## config.mk

```make
export PLATFORM = ihp-sg13g2
export DESIGN_NAME = branch_predictor
export DESIGN_NICKNAME = d
export VERILOG_FILES = /design/src/rtl/branch_pred_pkg.sv /design/src/rtl/branch_target_buffer.sv /design/src/rtl/branch_predictor.sv
export SDC_FILE = /design/constraint.sdc
export NUM_CORES = 2
export LEC_CHECK = 0
export BUFFER_PORTS_ARGS = -buffer_cell sg13g2_buf_2
export CAP_MARGIN = 10
export CORE_MARGIN = 22
export CORE_UTILIZATION = 35
export DETAILED_ROUTE_END_ITERATION = 8
export PLACE_DENSITY_LB_ADDON = 0.08
export SLEW_MARGIN = 20
export SYNTH_ARGS = -nofsm -noshare
export SYNTH_HDL_FRONTEND = slang
export SYNTH_SLANG_ARGS = --single-unit
```

## constraint.sdc

```tcl
create_clock -name clk -period 23.5 [get_ports clk]
set_input_delay 2.35 -clock clk [delete_from_list [all_inputs] [get_ports clk]]
set_output_delay 2.35 -clock clk [all_outputs]
set_load 0.01 [all_outputs]
```

## src/rtl/branch_pred_pkg.sv

```systemverilog
// branch_pred_pkg: shared 2-bit predictor counter type and its saturating update.
package branch_pred_pkg;

    typedef enum logic [1:0] {SNT, WNT, WT, ST} pred_counter_t;

    function automatic pred_counter_t sat_update(pred_counter_t c, logic taken);
        return taken ? (c == ST  ? ST  : pred_counter_t'(c + 2'd1))
                     : (c == SNT ? SNT : pred_counter_t'(c - 2'd1));
    endfunction

endpackage

```

## src/rtl/branch_target_buffer.sv

```systemverilog
// branch_target_buffer: flop-array BTB with an async fetch read port and an execute read-modify-write port.
module branch_target_buffer
    import branch_pred_pkg::*;
#(
    parameter int ENTRIES    = 16,
    parameter int DATA_WIDTH = 32
) (
    input  logic                  clk,
    input  logic                  rst,
    input  logic [DATA_WIDTH-1:2] rd_pc,
    output logic                  rd_hit,
    output logic [DATA_WIDTH-1:0] rd_target,
    output pred_counter_t         rd_counter,
    input  logic [DATA_WIDTH-1:2] ex_pc,
    output logic                  ex_hit,
    output logic [DATA_WIDTH-1:0] ex_target,
    output pred_counter_t         ex_counter,
    input  logic                  wr_en,
    input  logic [DATA_WIDTH-1:0] wr_target,
    input  pred_counter_t         wr_counter
);
    localparam int IDX = $clog2(ENTRIES);

    logic                       valid   [ENTRIES];
    logic [DATA_WIDTH-1:IDX+2]  tag     [ENTRIES];
    logic [DATA_WIDTH-1:0]      target  [ENTRIES];
    pred_counter_t              counter [ENTRIES];
    logic [IDX-1:0]             rd_idx;
    logic [IDX-1:0]             ex_idx;

    assign rd_idx     = rd_pc[IDX+1:2];
    assign ex_idx     = ex_pc[IDX+1:2];
    assign rd_hit     = valid[rd_idx] && tag[rd_idx] == rd_pc[DATA_WIDTH-1:IDX+2];
    assign rd_target  = target[rd_idx];
    assign rd_counter = counter[rd_idx];
    assign ex_hit     = valid[ex_idx] && tag[ex_idx] == ex_pc[DATA_WIDTH-1:IDX+2];
    assign ex_target  = target[ex_idx];
    assign ex_counter = counter[ex_idx];

    always_ff @(posedge clk or posedge rst) begin
        if (rst) begin
            for (int i = 0; i < ENTRIES; i++) begin
                valid[i]   <= 1'b0;
                tag[i]     <= '0;
                target[i]  <= '0;
                counter[i] <= WNT;
            end
        end else if (wr_en) begin
            valid[ex_idx]   <= 1'b1;
            tag[ex_idx]     <= ex_pc[DATA_WIDTH-1:IDX+2];
            target[ex_idx]  <= wr_target;
            counter[ex_idx] <= wr_counter;
        end
    end

endmodule

```

## src/rtl/branch_predictor.sv

```systemverilog
// branch_predictor: fetch-stage taken/target prediction trained by execute-stage branch resolution.
module branch_predictor
    import branch_pred_pkg::*;
#(
    parameter int ENTRIES    = 16,
    parameter int DATA_WIDTH = 32
) (
    input  logic                  clk,
    input  logic                  rst,
    input  logic [DATA_WIDTH-1:0] PCF,
    output logic                  PredictTakenF,
    output logic [DATA_WIDTH-1:0] PredictTargetF,
    input  logic                  UpdateE,
    input  logic                  IsJumpE,
    input  logic [DATA_WIDTH-1:0] PCE,
    input  logic                  TakenE,
    input  logic [DATA_WIDTH-1:0] TargetE,
    input  logic                  PredTakenE,
    input  logic [DATA_WIDTH-1:0] PredTargetE,
    output logic                  MispredictE,
    output logic [DATA_WIDTH-1:0] RecoverPCE,
    output logic [31:0]           BranchCount,
    output logic [31:0]           MispredictCount
);
    logic                  rd_hit;
    logic                  ex_hit;
    logic                  wr_en;
    logic [DATA_WIDTH-1:0] rd_target;
    logic [DATA_WIDTH-1:0] ex_target;
    logic [DATA_WIDTH-1:0] wr_target;
    pred_counter_t         rd_counter;
    pred_counter_t         ex_counter;
    pred_counter_t         wr_counter;

    branch_target_buffer #(.ENTRIES(ENTRIES), .DATA_WIDTH(DATA_WIDTH)) u_btb (
        .clk       (clk),
        .rst       (rst),
        .rd_pc     (PCF[DATA_WIDTH-1:2]),
        .rd_hit    (rd_hit),
        .rd_target (rd_target),
        .rd_counter(rd_counter),
        .ex_pc     (PCE[DATA_WIDTH-1:2]),
        .ex_hit    (ex_hit),
        .ex_target (ex_target),
        .ex_counter(ex_counter),
        .wr_en     (wr_en),
        .wr_target (wr_target),
        .wr_counter(wr_counter)
    );

    assign PredictTakenF  = rd_hit && (rd_counter == WT || rd_counter == ST);
    assign PredictTargetF = PredictTakenF ? rd_target : PCF + DATA_WIDTH'(4);
    assign MispredictE    = UpdateE && ((PredTakenE != TakenE) ||
                            (TakenE && PredTakenE && PredTargetE != TargetE));
    assign RecoverPCE     = TakenE ? TargetE : PCE + DATA_WIDTH'(4);

    // Not-taken misses never allocate; hits keep their target unless taken.
    always_comb begin
        wr_en      = UpdateE && (ex_hit || TakenE);
        wr_target  = TakenE ? TargetE : ex_target;
        wr_counter = IsJumpE ? ST : ex_hit ? sat_update(ex_counter, TakenE) : WT;
    end

    always_ff @(posedge clk or posedge rst) begin
        if (rst) begin
            BranchCount     <= '0;
            MispredictCount <= '0;
        end else if (UpdateE) begin
            if (BranchCount != '1)
                BranchCount <= BranchCount + 32'd1;
            if (MispredictE && MispredictCount != '1)
                MispredictCount <= MispredictCount + 32'd1;
        end
    end

endmodule

```

==> summary.txt <==
Run status
  • Status: finished, violations left
  • Failing checks: max-fanout violations

STA
  • Max-fanout violation count: 1
  • Hold Worst Slack: 0.289 ns
  • Final Critical Period: 9.41 ns
  • Period utilization: 40.0%
  • Unrepaired setup endpoints after global routing: false
  • Final TNS setup: 0 ns
  • Max Clock Skew: 0.0170 ns
  • Slew @ Worst Pin: 1.13 ns
  • Fmax: 106 MHz
  • Final slew viol count: 0
  • Worst relative slew slack: 54.7%
  • Endpoints failing hold: 0
  • Final setup margin: 14.09 ns
  • Setup violators final: 0

Detailed routing
  • Drt wl/cell: 62.0 um
  • Routed Antenna Nets: 0
  • 1st-iter DRT viols: 1,925
  • Via count: 36,255
  • Drt via density: 7.79
  • Post-Route WL: 289,000 um
  • Drt drc: 0
  • Initial DRT Pass Iterations: 5

Worst setup path
  • Max incr delay on CP: 0.63 ns
  • Crit path launch type: input port
  • CP Cell Sequence: buf_2, buf_1, buf_1, buf_1, buf_1, o21ai_1, xor2_1, nor4_1, nand4_1, buf_1, buf_1, buf_1, mux2_1, buf_2
  • Most frequent CP cell: buf_1
  • CP Max Fanout: 8
  • CP arrival: 7.06 ns
  • Slowest cell on the critical path: nand4_1
  • Cell family with most CP delay: buffers and inverters
  • Worst R2R Path Depth: 15
  • CP Class: input port to output pin
  • CP startpoint: PCF[4]
  • CP required: 21.15 ns
  • Reg2reg start: u_btb.tag[301]
  • Worst Setup End Kind: output pin
  • WP depth: 14
  • CP bufs+invs: 9

Layout
  • Fillers: 17,796
  • Cell Count, Final, Fillers Out: 4,655
  • Share of layout cells above drive strength 1: 9.88%
  • ANT cells: 0
  • Most frequent cells in the layout: mux2_1, dfrbpq_1, buf_1
  • Final Util: 38.1%
  • Area Overhead vs Synth: 8.12%
  • Commonest non-fill, non-tap cell in the layout: mux2_1
  • Final instance area: 115,000 um^2
  • Fin nets: 4,789

CTS
  • CTS Sinks: 1,040
  • Num CTS Buffers: 179
  • H-tree levels: 5
  • Hold Buf Count CTS: 0
  • CTS Buffer Depth: 4
  • Clk slew on worst S/H paths: 0.02 ns
  • CTS tree: built
  • Post_cts resized: 0
  • Clock Latency Late Sink: 0.43 ns
  • Setup Buffers After CTS: 0
  • Root Buffer: buf_16

Floorplanning
  • Die area: 355,000 um^2
  • FP Rows: 145
  • Die height: 596 um
  • Tap Cells: 0
  • Die Wd: 596 um
  • Io pins: 264
  • Total core area: 303,000 um^2
  • Initial Util: 35.3%

Logic synthesis
  • Part of the Yosys area used for sequential elements: 47.7%
  • Mapped cell area: 107,000 um^2
  • Yosys top cell by area: dfrbpq_1
  • Synth top area cells: dfrbpq_1, mux4_1, mux2_1, buf_8, buf_1
  • Syn Inst Count: 4,029
  • Avg Cell Area, Syn: 26.5 um^2
  • Ys flop type: dfrbpq_1
  • Post-synth cell types: 36
  • Top cell type's share of synthesized area: 47.7%
  • Post-synth net total: 4,163
  • Ys Warns: 1
  • Yosys reg bits: 1,040

Worst hold path
  • Min-delay worst type: register to register
  • Worst Hold Depth: 1
  • Critical hold path startpoint: MispredictCount[12]

Job
  • Max Cap Violations: 0

GRT
  • Initial antenna violation count: 1
  • First-pass GRT wire length: 393,000 um
  • Vias in the first global route: 39,820
  • Remaining global-route overflow: 0
  • Largest net degree at the start of global routing: 17
  • Global Route Usage Sum: 10.2%

Placement
  • Place WS: 14.09 ns
  • Port Buf Inserts: 263
  • Post-Place Cell Area: 107,000 um^2
  • DP Cell Count: 4,474
  • Gpl congestion: 0.519
  • Hpwl dp: 221,000 um

Power
  • Worst VDD drop: 0.726 mV
  • Leak: 12,500 nW
  • Power per cell area: 46.7 nW/um^2
  • Power Total: 5.38 mW
==> power by group <==
| group | internal [mW] | switching [mW] |
|---|---|---|
| Sequential | 2.80 | 0.162 |
| Combinational | 0.407 | 0.291 |
| Clock | 1.12 | 0.585 |
| Total | 4.33 | 1.04 |
==> layout make-up <==
cell class	count	area, um^2	share of cell area [%]
Timing Repair Buffer	944	7330	6.35
Clock buffer	181	8210	7.12
Sequential cell	1040	50900	44.2
Inverter	31	169	0.146
Multi-Input combinational cell	2459	48700	42.2
==> cell families (layout without fill, tap and decap cells) <==
logic type / after synthesis / in the layout / share of synthesized area, %
simple gates: 533 / 533 / 4.53
compound gates: 139 / 139 / 1.26
buf+inv: 530 / 1156 / 6.60
flops: 1040 / 1040 / 47.7
xor+xnor: 194 / 194 / 2.64
mux: 1593 / 1593 / 37.2
==> synthesized netlist by cell type (19+ instances only) <==
library cell     n
nor2_1          54
buf_16          24
dfrbpq_1      1040
buf_1          242
inv_1           31
and2_1          19
xor2_1          84
buf_8          121
nand4_1         41
nand3_1         69
nand2_1        150
mux4_1         542
nor3_1          19
mux2_1        1051
buf_2           82
a21oi_1         44
buf_4           30
nand2b_1        71
o21ai_1         66
xnor2_1        110
or2_1           23
==> flip-flops by register name, indices dropped and copies added (netlist names) <==
register	count
u_btb.target	512
u_btb.tag	416
BranchCount	32
MispredictCount	32
u_btb.counter	32
u_btb.valid	16
==> routing by layer <==
| metal | up-vias | GRT usage, % | wire length (um) |
|---|---|---|---|
| Metal1 | 17699 | - | - |
| Metal2 | 18131 | 23.1 | 145000 |
| Metal3 | 415 | 18.0 | 140000 |
| Metal5 | - | 0 | 105 |
| Metal4 | 10 | 0.274 | 4560 |
==> final timing paths <==
check / endpoint / slack [ns]
worst max-delay path: PredictTargetF[25] / 14.09
worst min-delay path: MispredictCount[12] / 0.29
worst max register to register: u_btb.target[464] / 19.19
worst min register to register: MispredictCount[12] / 0.29
max in group asynchronous: MispredictCount[17] / 18.71
min in group asynchronous: u_btb.target[391] / 2.41
(Power assumes the default switching activity.)
